## config.mk

```make
export PLATFORM = ihp-sg13g2
export DESIGN_NAME = seg7_scan_driver
export DESIGN_NICKNAME = d
export VERILOG_FILES = /design/src/rtl/seg7_pkg.sv /design/src/rtl/seg7_decode.sv /design/src/rtl/seg7_scan_driver.sv
export SDC_FILE = /design/constraint.sdc
export NUM_CORES = 1
export LEC_CHECK = 0
export BUFFER_PORTS_ARGS = -buffer_cell sg13g2_buf_2
export CAP_MARGIN = 30
export CORE_ASPECT_RATIO = 1.5
export CORE_MARGIN = 17
export CORE_UTILIZATION = 26
export DETAILED_ROUTE_END_ITERATION = 10
export HOLD_SLACK_MARGIN = 0.02
export PLACE_DENSITY_LB_ADDON = 0.2
export REMOVE_ABC_BUFFERS = 1
export SLEW_MARGIN = 20
export SYNTH_ARGS = -nofsm -noshare
export SYNTH_HDL_FRONTEND = slang
export SYNTH_HIERARCHICAL = 1
export SYNTH_SLANG_ARGS = --single-unit
```

## constraint.sdc

```tcl
create_clock -name clk -period 2.2 [get_ports clk]
set_clock_uncertainty 0.2 [all_clocks]
set_input_delay 0.44 -clock clk [delete_from_list [all_inputs] [get_ports clk]]
set_output_delay 0.44 -clock clk [all_outputs]
set_load 0.02 [all_outputs]
```

## src/rtl/seg7_pkg.sv

```systemverilog
// Shared constants for the multiplexed 7-segment scan driver: segment indices,
// the hex glyph table and the parameter legality check.
package seg7_pkg;

    localparam int SEG_A = 0;
    localparam int SEG_B = 1;
    localparam int SEG_C = 2;
    localparam int SEG_D = 3;
    localparam int SEG_E = 4;
    localparam int SEG_F = 5;
    localparam int SEG_G = 6;

    localparam int MAX_DIGITS      = 8;
    localparam int MIN_REFRESH_DIV = 4;

    // Active-high glyphs; literal bits read left to right as a..g.
    localparam logic [0:6] HEX_SEG [16] = '{
        7'b1111110,  // 0
        7'b0110000,  // 1
        7'b1101101,  // 2
        7'b1111001,  // 3
        7'b0110011,  // 4
        7'b1011011,  // 5
        7'b1011111,  // 6
        7'b1110000,  // 7
        7'b1111111,  // 8
        7'b1111011,  // 9
        7'b1110111,  // A
        7'b0011111,  // b
        7'b1001110,  // C
        7'b0111101,  // d
        7'b1001111,  // E
        7'b1000111   // F
    };

    function automatic bit cfg_legal(input int num_digits, input int refresh_div,
                                     input int dead_cycles);
        return (num_digits >= 1) && (num_digits <= MAX_DIGITS) &&
               (refresh_div >= MIN_REFRESH_DIV) &&
               (dead_cycles >= 0) && (dead_cycles < refresh_div);
    endfunction

endpackage

```

## src/rtl/seg7_decode.sv

```systemverilog
// Hex nibble to active-high 7-segment pattern, with a blank override.
module seg7_decode
    import seg7_pkg::*;
(
    input  logic [3:0] nibble_i,
    input  logic       blank_i,
    output logic [0:6] seg_o
);

    always_comb begin
        seg_o = '0;
        for (int s = SEG_A; s <= SEG_G; s++) begin
            seg_o[s] = !blank_i && HEX_SEG[nibble_i][s];
        end
    end

endmodule

```

## src/rtl/seg7_scan_driver.sv

```systemverilog
// Multiplexed 7-segment scanner: slot/digit counters, frame-synchronous
// double-buffered value, leading-zero blanking and registered polarity outputs.
module seg7_scan_driver
    import seg7_pkg::*;
#(
    parameter int NUM_DIGITS  = 4,
    parameter int REFRESH_DIV = 100000,
    parameter int DEAD_CYCLES = 2,
    parameter int ACTIVE_LOW  = 1
) (
    input  logic                    clk,
    input  logic                    rst,
    input  logic                    enable,
    input  logic                    load,
    input  logic [4*NUM_DIGITS-1:0] value,
    input  logic [NUM_DIGITS-1:0]   dp_in,
    input  logic                    lz_blank,
    output logic [0:6]              seg,
    output logic                    dp,
    output logic [NUM_DIGITS-1:0]   digit,
    output logic                    load_ack,
    output logic                    frame_done
);

    localparam int   SLOT_W = $clog2(REFRESH_DIV);
    localparam int   IDX_W  = (NUM_DIGITS > 1) ? $clog2(NUM_DIGITS) : 1;
    localparam logic POL    = (ACTIVE_LOW != 0);

    if (!cfg_legal(NUM_DIGITS, REFRESH_DIV, DEAD_CYCLES)) begin : g_bad_cfg
        $error("seg7_scan_driver: illegal NUM_DIGITS/REFRESH_DIV/DEAD_CYCLES");
    end

    logic [SLOT_W-1:0]       slot_q, slot_d;
    logic [IDX_W-1:0]        idx_q, idx_d;
    logic [4*NUM_DIGITS-1:0] pend_val_q, pend_val_d;
    logic [NUM_DIGITS-1:0]   pend_dp_q, pend_dp_d;
    logic                    pend_flag_q, pend_flag_d;
    logic [4*NUM_DIGITS-1:0] shad_val_q, shad_val_d;
    logic [NUM_DIGITS-1:0]   shad_dp_q, shad_dp_d;
    logic                    ack_q, ack_d;
    logic                    fdone_q, fdone_d;
    logic [0:6]              seg_q, seg_d;
    logic                    dp_q, dp_d;
    logic [NUM_DIGITS-1:0]   digit_q, digit_d;

    logic                    slot_tc, idx_tc, frame_end;
    logic [NUM_DIGITS:0]     zero_from;
    logic [3:0]              nib_sel;
    logic                    dp_sel, zero_sel, blank_sel, lit;
    logic [NUM_DIGITS-1:0]   digit_on;
    logic [0:6]              dec_seg;

    always_comb begin
        slot_tc   = (slot_q == SLOT_W'(REFRESH_DIV - 1));
        idx_tc    = (idx_q == IDX_W'(NUM_DIGITS - 1));
        frame_end = slot_tc && idx_tc;

        slot_d = slot_tc ? '0 : slot_q + SLOT_W'(1);
        idx_d  = idx_q;
        if (slot_tc) begin
            idx_d = idx_tc ? '0 : idx_q + IDX_W'(1);
        end

        // Shadow only moves at the frame edge so a frame never mixes two values;
        // a load in that same cycle lands in pending for the following frame.
        pend_val_d  = pend_val_q;
        pend_dp_d   = pend_dp_q;
        pend_flag_d = pend_flag_q;
        shad_val_d  = shad_val_q;
        shad_dp_d   = shad_dp_q;
        if (frame_end && pend_flag_q) begin
            shad_val_d  = pend_val_q;
            shad_dp_d   = pend_dp_q;
            pend_flag_d = 1'b0;
        end
        if (load) begin
            pend_val_d  = value;
            pend_dp_d   = dp_in;
            pend_flag_d = 1'b1;
        end

        ack_d   = frame_end && pend_flag_q;
        fdone_d = frame_end;
    end

    // zero_from[k]: nibble k and every nibble above it are zero.
    always_comb begin
        zero_from             = '0;
        zero_from[NUM_DIGITS] = 1'b1;
        for (int k = NUM_DIGITS - 1; k >= 0; k--) begin
            zero_from[k] = zero_from[k+1] && (shad_val_q[4*k +: 4] == 4'h0);
        end

        nib_sel  = '0;
        dp_sel   = 1'b0;
        zero_sel = 1'b0;
        for (int k = 0; k < NUM_DIGITS; k++) begin
            if (idx_q == IDX_W'(k)) begin
                nib_sel  = shad_val_q[4*k +: 4];
                dp_sel   = shad_dp_q[k];
                zero_sel = zero_from[k];
            end
        end
        blank_sel = lz_blank && (idx_q != '0) && zero_sel;
    end

    seg7_decode u_decode (
        .nibble_i (nib_sel),
        .blank_i  (blank_sel),
        .seg_o    (dec_seg)
    );

    always_comb begin
        lit      = enable && (int'(slot_q) >= DEAD_CYCLES);
        digit_on = '0;
        for (int k = 0; k < NUM_DIGITS; k++) begin
            digit_on[k] = lit && (idx_q == IDX_W'(k));
        end
        seg_d   = dec_seg ^ {7{POL}};
        dp_d    = dp_sel ^ POL;
        digit_d = digit_on ^ {NUM_DIGITS{POL}};
    end

    always_ff @(posedge clk) begin
        if (rst) begin
            slot_q      <= '0;
            idx_q       <= '0;
            pend_val_q  <= '0;
            pend_dp_q   <= '0;
            pend_flag_q <= 1'b0;
            shad_val_q  <= '0;
            shad_dp_q   <= '0;
            ack_q       <= 1'b0;
            fdone_q     <= 1'b0;
            seg_q       <= {7{POL}};
            dp_q        <= POL;
            digit_q     <= {NUM_DIGITS{POL}};
        end else begin
            slot_q      <= slot_d;
            idx_q       <= idx_d;
            pend_val_q  <= pend_val_d;
            pend_dp_q   <= pend_dp_d;
            pend_flag_q <= pend_flag_d;
            shad_val_q  <= shad_val_d;
            shad_dp_q   <= shad_dp_d;
            ack_q       <= ack_d;
            fdone_q     <= fdone_d;
            seg_q       <= seg_d;
            dp_q        <= dp_d;
            digit_q     <= digit_d;
        end
    end

    assign seg        = seg_q;
    assign dp         = dp_q;
    assign digit      = digit_q;
    assign load_ack   = ack_q;
    assign frame_done = fdone_q;

endmodule
```

# Word level (Yosys, flattened, before mapping)
# Memory sizes are Yosys's and may differ from the RTL's.
# Cells that the tools add are included.
word_totals:
  regBits: 74
  n_memories: 1
  inputBits: 25
  word_cells: 70
  mem_bits_ro: 112
op_classes:
  bitwise: 4
  n_reduce_logical: 28
  n_lt_le_gt_ge: 2
  n_addsub: 2
  muxes: 17
  eq_ne: 4
mem_list:
  columns: ["name", "words", "width", "read_ports", "rd_clocked_by_memory_dff", "write_ports", "line", "text"]
  rows:
  - ["(no name shown)", 16, 7, 1, 0, 0, "seg7_decode.sv:13", "seg_o[s] = !blank_i && HEX_SEG[nibble_i][s];"]
ops:
  columns: ["cell", "n"]
  rows:
  - ["1-bit logical AND", 19]
  - ["17-bit by 1-bit adder with 17-bit output (second input constant)", 1]
  - ["17-bit == test (second input constant)", 1]
  - ["17-bit by 2-bit greater-or-equal comparator with 1-bit output (second input constant)", 1]
  - ["4-bit zero test", 4]
  - ["4-bit 2-to-1 mux", 4]
  - ["7-bit 2-to-1 mux", 2]
  - ["1-bit 2-to-1 mux", 10]
  - ["7-bit NOT", 1]
  - ["5-bit greater-or-equal comparator (second input constant)", 1]
  - ["4-bit NOT with 5-bit output", 1]
  - ["2-bit == test (second input constant)", 2]
  - ["4-bit NOT", 1]
  - ["2-bit nonzero test", 2]
  - ["2-bit by 1-bit adder with 2-bit output (second input constant)", 1]
  - ["2-bit by 1-bit == test with 1-bit output (second input constant)", 1]
  - ["2-bit zero test", 1]
  - ["2-bit 2-to-1 mux", 1]
  - ["2-bit OR reduction", 1]
  - ["1-bit zero test", 1]
  - ["1-bit NOT", 1]

# Depth between registers and ports, before layout
# Gate-level depths: netlist of the first run.
depth:
  word_depth: 12
  mapped_depth: 7
  depth_no_buf: 6

# Cells and area by module
# Netlist of the first run, hierarchy kept.
by_module_without_submodules:
  columns: ["module", "cells_per_inst", "area_per_inst_um2", "seq_area_each_um2", "instances"]
  rows:
  - ["seg7_scan_driver", 340, 6290.5, 3625.2, 1]
  - ["seg7_decode", 33, 430.0, 0.0, 1]

# Worst setup path before layout of the first run
# OpenSTA, ideal clock, no wires.
synth_timing:
  path_kind: "flip-flop to flip-flop"
  from: "register idx_q[0]"
  to: "register seg_q, in the netlist seg[0]"
  path_slack_ps: 633
  path_buffers: 1
  synth_period_minus_slack_ps: 1567
  t_required_ps: 1876
  stages_incl_launch_ff: 7
  arrival_time_ps: 1243
  setup_ps: 124
  cell_sequence: "dfrbpq_1 buf_1 mux4_1 xor2_1 mux2_1 a221oi_1 nand2_1"
synth_via:
  elab_chain_cells: 11
  word_cells_on_any_way: 22
  classes_between: "eq/ne (3); mux (10); bitwise (2); reduce/logical (6); memory (1)"
synth_rtl:
  columns: ["element", "line", "text"]
  rows:
  - ["start, declared", "seg7_scan_driver.sv:34", "logic [IDX_W-1:0] idx_q, idx_d;"]
  - ["start signal, assigned", "seg7_scan_driver.sv:140", "idx_q <= idx_d;"]
  - ["2-bit zero test", "seg7_scan_driver.sv:98", "if (idx_q == IDX_W'(k)) begin"]
  - ["4-bit 2-to-1 mux (3 in a row)", "seg7_scan_driver.sv:98", null]
  - ["4-bit 2-to-1 mux (*)", "seg7_scan_driver.sv:98", null]
  - ["named net nib_sel[2]", "seg7_scan_driver.sv:48", "logic [3:0] nib_sel;"]
  - ["4-bit NOT with 5-bit output (not written as such) (*)", "seg7_decode.sv:13", null]
  - ["memory read 16 x 7 bit (*)", null, null]
  - ["7-bit 2-to-1 mux (*) (2 in a row)", null, null]
  - ["1-bit logical AND (*)", "seg7_decode.sv:13", null]
  - ["named net dec_seg, one bit", "seg7_scan_driver.sv:51", "logic [0:6] dec_seg;"]
  - ["7-bit NOT (no line) (*)", null, null]
  - ["end signal, assigned", "seg7_scan_driver.sv:135", "seg_q <= {7{POL}};"]
  - ["end signal, assigned", "seg7_scan_driver.sv:148", "seg_q <= seg_d;"]
  - ["end, declared", "seg7_scan_driver.sv:42", "logic [0:6] seg_q, seg_d;"]
# Mark *: on every way through the listed nets, which the timed path passes. The rest lies on a longest branch. The select of a mux whose other input is x is not followed.
# A chain may end at the register's enable or synchronous reset.

# Worst setup path in the final report of the first run
layout_timing:
  from: "register slot_q[1]"
  to: "register shad_val_q[3]"
layout_via:
  elab_chain_cells: 3
layout_rtl:
  columns: ["element", "line", "text"]
  rows:
  - ["start, declared", "seg7_scan_driver.sv:33", "logic [SLOT_W-1:0] slot_q, slot_d;"]
  - ["start signal, assigned", "seg7_scan_driver.sv:139", "slot_q <= slot_d;"]
  - ["17-bit == test", "seg7_scan_driver.sv:54", "slot_tc = (slot_q == SLOT_W'(REFRESH_DIV - 1));"]
  - ["1-bit logical AND", "seg7_scan_driver.sv:56", "frame_end = slot_tc && idx_tc;"]
  - ["1-bit logical AND", "seg7_scan_driver.sv:71", "if (frame_end && pend_flag_q) begin"]
  - ["end signal, assigned", "seg7_scan_driver.sv:144", "shad_val_q <= shad_val_d;"]
  - ["end, declared", "seg7_scan_driver.sv:38", "logic [4*NUM_DIGITS-1:0] shad_val_q, shad_val_d;"]
# Every way passes these cells.

==> results.sh, run 1 <==
export IMPL_fin_cells=510
export IMPL_start_util=0.267
export IMPL_worst_path_most_repeated_cell="buf_1"
export IMPL_ant_nets=0
export IMPL_vias=2870
export IMPL_grt_pass1_vias=3031
export IMPL_metal3_wirelength_microns=4820
export IMPL_clk_pin_slew_ns=0.03
export IMPL_n_antenna_cell=0
export IMPL_cts_resized=0
export IMPL_nWellTaps=0
export IMPL_fanout_violations=1
export IMPL_end_kind="register"
export IMPL_place_congestion=0.465
export IMPL_wl_metal4_microns=156
export IMPL_cpLargestDelayFamily="simple AND/OR/NAND/NOR gates"
export IMPL_drv_cap=0
export IMPL_clk_path_buf_depth=2
export IMPL_report_final_hold_viol_count=0
export IMPL_synth_top_area_share=0.539
export IMPL_htree_levels=4
export IMPL_die_w_microns=165
export IMPL_cts_root_buf="buf_8"
export IMPL_drv_slew=0
export IMPL_row_count=51
export IMPL_post_synth_top_area_cell="dfrbpq_1"
export IMPL_fin_area_sq_um=8300
export IMPL_fin_crit_ns=1.71
export IMPL_utilization=0.330
export IMPL_drive_above_1_share=0.135
export IMPL_max_freq_mhz=586
export IMPL_cp_buffers_inverters=2
export IMPL_setup_worst_path_start_class="register"
export IMPL_clock_latency_ns=0.30
export IMPL_hp_class="register to register"
export IMPL_arrival_ns=1.68
export IMPL_io_pins=39
export IMPL_worst_slack_ns=0.495
export IMPL_synthCells=373
export IMPL_worstMarginPinSlew_ns=0.371
export IMPL_dieArea_sq_um=38200
export IMPL_avgViaCountPerCell=5.63
export IMPL_synthTopCellsByArea="dfrbpq_1, a21oi_1, nand2_1, nand4_1, o21ai_1"
export IMPL_fill_cells=1682
export IMPL_rsz0062_at_grt="false"
export IMPL_finalCritPeriodShare=0.775
export IMPL_ir_drop_uv=11800
export IMPL_worstPathRequired_ns=2.17
export IMPL_powerDensity_nw_per_um2=421
export IMPL_setup_violations=0
export IMPL_violations="fanout limit"
export IMPL_cts_sinks=74
export IMPL_drt_iter0_drc=160
export IMPL_cpPeakStageDelay_ns=0.28
export IMPL_placed_cell_area_sq_um=7510
export IMPL_dp_slack_ns=0.495
export IMPL_metal2Wirelength_microns=6940
export IMPL_critPathMaxFanout=8
export IMPL_wl_microns=11900
export IMPL_worstSetupPathType="register to register"
export IMPL_grt_max_degree=17
export IMPL_wl_per_cell_microns=23.4
export IMPL_drcViolationCount=0
export IMPL_cts_setup_buffers=0
export IMPL_setup_tns_ns=0
export IMPL_ys_types=35
export IMPL_layout_area_overhead_vs_synth_pct=23.4
export IMPL_max_slew_margin=0.852
export IMPL_place_port_buffers=38
export IMPL_coreArea_sq_um=25200
export IMPL_track_usage=0.0451
export IMPL_grt_overflow_total=0
export IMPL_p_leak_nw=1080
export IMPL_dp_hpwl_microns=9180
export IMPL_cts_tree="built"
export IMPL_crit_chain="and4_1, nand4_1, buf_1, buf_1, o21ai_1, a21oi_1"
export IMPL_synth_seq_cells=74
export IMPL_outcome="finished with violations"
export IMPL_antenna_found_initial=0
export IMPL_die_y_microns=231
export IMPL_grt_pass1_wl_microns=19100
export IMPL_avgSynthCellArea_sq_um=18.0
export IMPL_slowest_stage="and4_1"
export IMPL_dp_cells=487
export IMPL_ys_seq_area_frac=0.539
export IMPL_nets=531
export IMPL_syn_area_sq_um=6720
export IMPL_yosys_warnings=4
export IMPL_first_pass_iters=4
export IMPL_cts_buffers=17
export IMPL_ctsHoldBuffers=0
[synthesized netlist by cell type]
| master | count |
|---|---|
| a21o_1 | 1 |
| a21oi_1 | 45 |
| a221oi_1 | 7 |
| a22oi_1 | 1 |
| and2_1 | 3 |
| and3_1 | 1 |
| and4_1 | 5 |
| buf_1 | 24 |
| buf_16 | 1 |
| buf_2 | 5 |
| buf_4 | 1 |
| buf_8 | 3 |
| dfrbpq_1 | 74 |
| inv_1 | 7 |
| mux2_1 | 3 |
| mux2_2 | 1 |
| mux4_1 | 5 |
| nand2_1 | 38 |
| nand2b_1 | 25 |
| nand3_1 | 8 |
| nand3b_1 | 3 |
| nand4_1 | 25 |
| nor2_1 | 10 |
| nor2_2 | 12 |
| nor2b_1 | 2 |
| nor2b_2 | 1 |
| nor3_1 | 4 |
| nor4_1 | 8 |
| o21ai_1 | 28 |
| or2_1 | 1 |
| or3_1 | 4 |
| or4_1 | 1 |
| tiehi | 1 |
| xnor2_1 | 6 |
| xor2_1 | 9 |
[worst min-delay path: cells and delay by family, from the launching register on]
kind,cells,cell delay [ns]
AND/OR/NAND/NOR,1,0.04
buffers and inverters,1,0.04
flip-flops,1,0.19
[flip-flops by register name, indices dropped and copies added (netlist names)]
signal       count
frame_done       1
idx_q            2
pend_flag_q      1
dp               1
seg              7
slot_q          17
shad_dp_q        4
pend_dp_q        4
digit            4
shad_val_q      16
load_ack         1
pend_val_q      16
[where the power goes]
group	total, W	internal (W)	switching (W)
sequential	0.00185	0.00184	0.0000118
clock	0.00155	0.00109	0.000456
combinational	0.0000908	0.0000358	0.0000550
[final cells by class]
cell class                      count  area [sq um]  share of cell area
Clock buffer                       17           749              0.0903
Tie cell                           74           537              0.0647
Timing Repair Buffer               75           613              0.0739
Clock inverter                      6          32.7             0.00394
Sequential cell                    74          3630               0.437
Inverter                            7          38.1             0.00459
Multi-Input combinational cell    257          2700               0.325
[path summary, 6_finish.rpt]
| path | slack [ns] | cells after the start | endpoint | from |
|---|---|---|---|---|
| max | 0.49 | 6 | shad_val_q[3]$_SDFFE_PP0P_ | slot_q[1]$_SDFF_PP0_ |
| min | 0.1 | 2 | load_ack$_SDFF_PP0_ | pend_flag_q$_SDFFE_PP0P_ |
| max reg2reg | 0.49 | 6 | shad_val_q[3]$_SDFFE_PP0P_ | slot_q[1]$_SDFF_PP0_ |
| min reg2reg | 0.1 | 2 | load_ack$_SDFF_PP0_ | pend_flag_q$_SDFFE_PP0P_ |
[placed cells by master, fill, tap and decap left out, drive strengths merged, types with 5 or more instances in the layout]
cell / instances
nand4: 25
nand2: 38
xor2: 9
dfrbpq: 74
mux4: 5
a21oi: 45
xnor2: 6
nor2: 22
o21ai: 28
inv: 13
buf: 92
tiehi: 74
nand3: 8
nand2b: 25
nor4: 8
and4: 5
a221oi: 7
[cell families after synthesis]
kind of cell	count (synthesis)	synth area share
XOR/XNOR	15	0.0324
AND/OR/NAND/NOR	151	0.213
other	1	0.00108
multiplexers	9	0.0394
AO/OA/AOI/OAI	82	0.117
flip-flops	74	0.539
buffers and inverters	41	0.0578
[per-stage QoR]
step                      hold slack [ns]  power (W)
after detailed placement           0.0951    0.00196
after floorplan                    0.0653    0.00191
after global placement             0.0910    0.00195
after global routing               0.0915    0.00361
after CTS                          0.0960    0.00353
final                              0.0964    0.00349
[per-layer routing]
layer,GRT usage,part of all wire,up-vias
Metal1,-,-,1579
Metal2,0.118,0.58,1259
Metal5,0,0,-
Metal3,0.0671,0.40,32
Metal4,0,0.013,0
(Power assumes the default switching activity.)
==> run 2, diff against run 1 <==
clock period = 1.6 ns   (was 2.2 ns; I/O delays follow)
==> run 2 against run 1 <==
Effect of this change: the run still ends with fanout limit unresolved; total power grew 38%; via count grew 4.2%; utilization grew 2.3 points; register-to-register slack lost 0.43 ns; design area grew 6.9%; sequential power grew 37%; worst setup slack lost 0.43 ns; clock-buffer cell count is the same; global-route usage is essentially flat; critical path type unchanged; largest cell class unchanged.
==> results.sh, run 2 (same netlist as run 1, synthesis figures left out) <==
export IMPL_utilization=0.352
export IMPL_io_pins=39
export IMPL_drive_above_1_share=0.158
export IMPL_max_freq_mhz=651
export IMPL_avgViaCountPerCell=5.48
export IMPL_p_int_w=0.00411
export IMPL_cts_buffers=17
export IMPL_row_count=51
export IMPL_rrSetupSlack_ns=0.06
export IMPL_fin_crit_ns=1.54
export IMPL_grt_max_degree=17
export IMPL_grt_overflow_total=0
export IMPL_clock_latency_ns=0.29
export IMPL_finalCritPeriodShare=0.961
export IMPL_drcViolationCount=0
export IMPL_end_kind="register"
export IMPL_layout_area_overhead_vs_synth_pct=32.0
export IMPL_rsz0062_at_grt="false"
export IMPL_grt_pass1_vias=3228
export IMPL_ir_drop_uv=8750
export IMPL_max_slew_margin=0.891
export IMPL_clk_path_buf_depth=2
export IMPL_hp_class="input pin to register"
export IMPL_critPathMaxFanout=8
export IMPL_start_util=0.267
export IMPL_vias=2991
export IMPL_top_regs="slot_q: 17 flops, pend_val_q: 16 flops, shad_val_q: 16 flops"
export IMPL_pwr_share_clk=0.440
export IMPL_endpoint="seg[0]$_SDFF_PP1_"
export IMPL_coreArea_sq_um=25200
export IMPL_powerDensity_nw_per_um2=545
export IMPL_worstSetupPathType="register to register"
export IMPL_cts_root_buf="buf_8"
export IMPL_grt_pass1_wl_microns=19800
export IMPL_worstPathRequired_ns=1.57
export IMPL_htree_levels=4
export IMPL_setup_worst_path_start_class="register"
export IMPL_first_pass_iters=4
export IMPL_cts_sinks=74
export IMPL_nWellTaps=0
export IMPL_die_y_microns=231
export IMPL_drv_cap=0
export IMPL_arrival_ns=1.51
export IMPL_worstReg2RegStart="idx_q[0]$_SDFFE_PP0P_"
export IMPL_fanout_violations=1
export IMPL_wl_per_cell_microns=21.9
export IMPL_drt_iter0_drc=116
export IMPL_finalPower_w=0.00483
export IMPL_hold_start="load"
export IMPL_drv_slew=0
export IMPL_seq_power_share=0.526
export IMPL_p_comb_frac=0.034
export IMPL_dp_hpwl_microns=9300
export IMPL_n_antenna_cell=0
export IMPL_cts_setup_buffers=0
export IMPL_wl_microns=11900
export IMPL_worstMarginPinSlew_ns=0.273
export IMPL_violations="fanout limit"
export IMPL_clk_pin_slew_ns=0.03
export IMPL_outcome="finished with violations"
export IMPL_largest_register_ffs=17
export IMPL_ant_nets=0
export IMPL_final_cell_mix="dfrbpq_1, tiehi, buf_2, a21oi_1, nand2_1"
export IMPL_die_w_microns=165
export IMPL_antenna_found_initial=0
export IMPL_dieArea_sq_um=38200
export IMPL_p_sw_w=0.000714
export IMPL_place_congestion=0.467
export IMPL_setup_tns_ns=0
export IMPL_place_port_buffers=38
export IMPL_nets=567
export IMPL_reg2reg_depth=6
export IMPL_switching_share=0.148
export IMPL_report_final_hold_viol_count=0
export IMPL_setup_violations=0
export IMPL_p_leak_nw=1070
export IMPL_startpoint="idx_q[0]$_SDFFE_PP0P_"
export IMPL_cts_tree="built"
export IMPL_reg2reg_to="seg[0]$_SDFF_PP1_"
export IMPL_largest_register="slot_q"
export IMPL_track_usage=0.0455
[run 2: cell types whose count changed in the layout (fill, tap and decap cells not counted), sizes merged]
cell and change:
dlygate4sd3 +23, buf +13
[run 2: layer usage]
layer | GRT usage | up-vias | share of wire | routed length, microns
Metal1 | - | 1655 | - | -
Metal2 | 0.120 | 1305 | 0.59 | 7050
Metal3 | 0.0667 | 31 | 0.40 | 4790
Metal4 | 0 | 0 | 0.0084 | 100
Metal5 | 0 | - | 0 | 0
[run 2: critical path, stage by stage, from the launching register on]
cell	delay [ns]
dfrbpq_1	0.32
mux4_1	0.28
buf_1	0.19
nor2_2	0.09
mux2_1	0.12
a221oi_1	0.16
nand2_1	0.07
[run 2: worst min-delay path by stage]
stage / endpoint / cells after the start / slack [ns]
after floorplan: load_ack$_SDFF_PP0_ / 2 / 0.07
after CTS: pend_dp_q[1]$_SDFFE_PP0P_ / 3 / 0.03
final: pend_dp_q[1]$_SDFFE_PP0P_ / 3 / 0.05
after global routing: pend_dp_q[1]$_SDFFE_PP0P_ / 3 / 0.03
after detailed placement: shad_val_q[15]$_SDFFE_PP0P_ / 2 / 0.09
after global placement: shad_val_q[9]$_SDFFE_PP0P_ / 2 / 0.09
[run 2: metrics by stage]
stage               instances  cell area (sq um)  hold WS (ns)  setup slack (ns)
floorplan                 412               6900        0.0653            -0.875
global placement          500               7710        0.0929             0.102
detailed placement        500               7710        0.0929            0.0717
CTS                       546               8870        0.0256            0.0709
global route              546               8870        0.0287           0.00191
finish                    546               8870        0.0466            0.0628
[run 2: area by class of cell]
type | count | area [sq um]
fillers | 1632 | 16300
clock inverters | 6 | 32.7
inverters | 7 | 38.1
multi-input cells | 257 | 2700
tie cells | 74 | 537
clock buffers | 17 | 749
repair buffers | 111 | 1190
flip-flops and latches | 74 | 3630
[run 2: power groups by stage]
stage,Clock [W],Combinational [W],Sequential [W]
6_report,0.00212,0.000164,0.00254
5_1_grt,0.00226,0.000188,0.00254
4_1_cts,0.00218,0.000166,0.00254
3_5_place_dp,0,0.000130,0.00256
3_3_place_gp,0,0.000128,0.00256
2_1_floorplan,0,0.0000562,0.00256
[run 2: repair_timing]
item / 4_1_cts / 5_1_grt
setup endpoints to repair: 0 / 7
endpoints found under the hold margin: 22 / 0
hold buffers: 23 / 0
gates resized for setup: 0 / 2
==> run 3, diff against run 2 <==
PLACE_DENSITY_LB_ADDON = not set   (was 0.2)
==> run 3 against run 2 <==
Effect of this change: the flow still finishes with violations (fanout limit); global-route usage decreased by 0.088 points; critical path depth increased by 1; clock power about the same; hold slack improved by 0.042 ns; critical endpoint is now shad_dp_q[2]$_SDFFE_PP0P_; highest routed layer is now Metal5.
==> results.sh, run 3 (same netlist as run 1, synthesis figures left out) <==
export IMPL_hp_class="input pin to register"
export IMPL_report_final_hold_viol_count=0
export IMPL_rsz0062_at_grt="false"
export IMPL_place_port_buffers=38
export IMPL_metal2Wirelength_microns=6520
export IMPL_violations="fanout limit"
export IMPL_htree_levels=4
export IMPL_placed_cell_area_sq_um=7660
export IMPL_clock_latency_ns=0.29
export IMPL_timing_hold_ws_ns=0.0881
export IMPL_max_slew_margin=0.890
export IMPL_crit_chain="buf_1, and3_1, buf_2, buf_2, buf_2, nand4_1, a21oi_1"
export IMPL_drive_above_1_share=0.161
export IMPL_hold_start="enable"
export IMPL_first_pass_iters=4
export IMPL_n_antenna_cell=0
export IMPL_cts_root_buf="buf_8"
export IMPL_wl_per_cell_microns=21.6
export IMPL_grt_pass1_vias=3171
export IMPL_clk_pin_slew_ns=0.03
export IMPL_place_congestion=0.463
export IMPL_min_to="digit[0]$_SDFF_PP1_"
export IMPL_fin_crit_ns=1.49
export IMPL_nWellTaps=0
export IMPL_dieArea_sq_um=38200
export IMPL_largest_register="slot_q"
export IMPL_finalCritPeriodShare=0.934
export IMPL_slowest_stage="dfrbpq_1"
export IMPL_reg2reg_depth=7
export IMPL_fanout_violations=1
export IMPL_antenna_found_initial=0
export IMPL_grt_overflow_total=0
export IMPL_drcViolationCount=0
export IMPL_reg2reg_to="shad_dp_q[2]$_SDFFE_PP0P_"
export IMPL_p_leak_nw=1070
export IMPL_worstPathRequired_ns=1.56
export IMPL_drv_cap=0
export IMPL_final_cell_mix="dfrbpq_1, tiehi, buf_2, a21oi_1, nand2_1"
export IMPL_cts_buffers=17
export IMPL_fin_area_sq_um=8820
export IMPL_io_pins=39
export IMPL_ir_drop_uv=4690
export IMPL_setup_worst_path_start_class="register"
export IMPL_cpPeakStageDelay_ns=0.26
export IMPL_drt_iter0_drc=152
export IMPL_die_y_microns=231
export IMPL_avgViaCountPerCell=5.65
export IMPL_grt_pass1_wl_microns=19600
export IMPL_powerDensity_nw_per_um2=546
export IMPL_ant_nets=0
export IMPL_largest_register_ffs=17
export IMPL_dp_hpwl_microns=9230
export IMPL_outcome="finished with violations"
export IMPL_worstReg2RegStart="idx_q[0]$_SDFFE_PP0P_"
export IMPL_timing_hold_worst_path_depth=4
export IMPL_worst_path_most_repeated_cell="buf_2"
export IMPL_max_freq_mhz=669
export IMPL_track_usage=0.0446
export IMPL_metal3_wirelength_microns=4680
export IMPL_end_kind="register"
export IMPL_fill_cells=1622
export IMPL_layout_area_overhead_vs_synth_pct=31.2
export IMPL_nets=566
export IMPL_drv_slew=0
export IMPL_die_w_microns=165
export IMPL_cts_sinks=74
export IMPL_worstSetupPathType="register to register"
export IMPL_grt_max_degree=17
export IMPL_coreArea_sq_um=25200
export IMPL_cp_buffers_inverters=4
export IMPL_setup_violations=0
export IMPL_top_regs="slot_q: 17 flops, pend_val_q: 16 flops, shad_val_q: 16 flops"
export IMPL_cts_tree="built"
export IMPL_row_count=51
export IMPL_vias=3080
export IMPL_cpLargestDelayFamily="buffers and inverters"
export IMPL_start_util=0.267
export IMPL_arrival_ns=1.46
export IMPL_worstMarginPinSlew_ns=0.275
export IMPL_wl_metal4_microns=560
export IMPL_clk_path_buf_depth=2
export IMPL_rrSetupSlack_ns=0.11
export IMPL_critPathMaxFanout=8
export IMPL_wl_microns=11800
[run 3: cell types whose count changed in the layout (fill, tap and decap cells not counted)]
cell	change
and2_1	-1
and4_1	-2
nor4_1	-1
buf_4	+1
and2_2	+1
nor4_2	+1
dlygate4sd3_1	-2
buf_1	+3
buf_8	-3
and4_2	+2
[run 3: routing by layer]
layer | GRT usage | share of wire | vias up
Metal5 | 0 | 0.0029 | -
Metal4 | 0.000914 | 0.047 | 3
Metal3 | 0.0636 | 0.40 | 60
Metal2 | 0.119 | 0.55 | 1367
Metal1 | - | - | 1650
[run 3: worst register-to-register path: cells and delay by family (launching register included)]
family          cells  stage delay [ns]
flops               1             0.26
compound gates      1             0.10
buf+inv             4             0.50
simple gates        2             0.30
[run 3: layout make-up]
type,count,area (sq um),area share
flip-flops and latches,74,3630,0.411
tie cells,74,537,0.0609
clock buffers,17,749,0.0850
repair buffers,110,1120,0.127
clock inverters,6,32.7,0.00370
inverters,7,38.1,0.00432
multi-input cells,257,2720,0.308
[run 3: report_power, final]
part	internal [W]	switching, W
logic	0.0000810	0.0000801
clock network	0.00150	0.000602
registers	0.00253	0.0000168
total	0.00411	0.000699
[run 3: repair_timing]
item / CTS / global route
endpoints found under the setup margin: 6 / 21
hold endpoints to repair: 24 / 0
gates resized for setup: 1 / 7
setup buffers: 0 / 1
hold buffers: 21 / 0
pin swaps: 0 / 1
[run 3: per-stage QoR]
| stage | total power, W | instances | setup TNS [ns] | util | setup slack [ns] |
|---|---|---|---|---|---|
| floorplan | 0.00262 | 412 | -18.42 | - | -0.875 |
| global placement | 0.00269 | 499 | 0 | 0.304 | 0.0622 |
| detailed placement | 0.00269 | 500 | -0.0124 | 0.304 | -0.0102 |
| CTS | 0.00486 | 544 | 0 | 0.349 | 0.0253 |
| global route | 0.00497 | 545 | 0 | 0.350 | 0.00485 |
| finish | 0.00481 | 545 | 0 | 0.350 | 0.106 |
[run 3: how the worst max path moves through the flow]
| stage | endpoint | depth (start not counted) | slack (ns) | startpoint |
|---|---|---|---|---|
| 2_1_floorplan | slot_q[1]$_SDFF_PP0_ | 4 | -0.88 | slot_q[1]$_SDFF_PP0_ |
| 5_1_grt | shad_val_q[11]$_SDFFE_PP0P_ | 6 | 0.005 | slot_q[0]$_SDFF_PP0_ |
| 3_3_place_gp | shad_val_q[7]$_SDFFE_PP0P_ | 6 | 0.06 | slot_q[11]$_SDFF_PP0_ |
| 4_1_cts | shad_val_q[5]$_SDFFE_PP0P_ | 6 | 0.03 | slot_q[11]$_SDFF_PP0_ |
| 3_5_place_dp | shad_dp_q[2]$_SDFFE_PP0P_ | 7 | -0.01 | idx_q[0]$_SDFFE_PP0P_ |
| 6_report | shad_dp_q[2]$_SDFFE_PP0P_ | 7 | 0.11 | idx_q[0]$_SDFFE_PP0P_ |
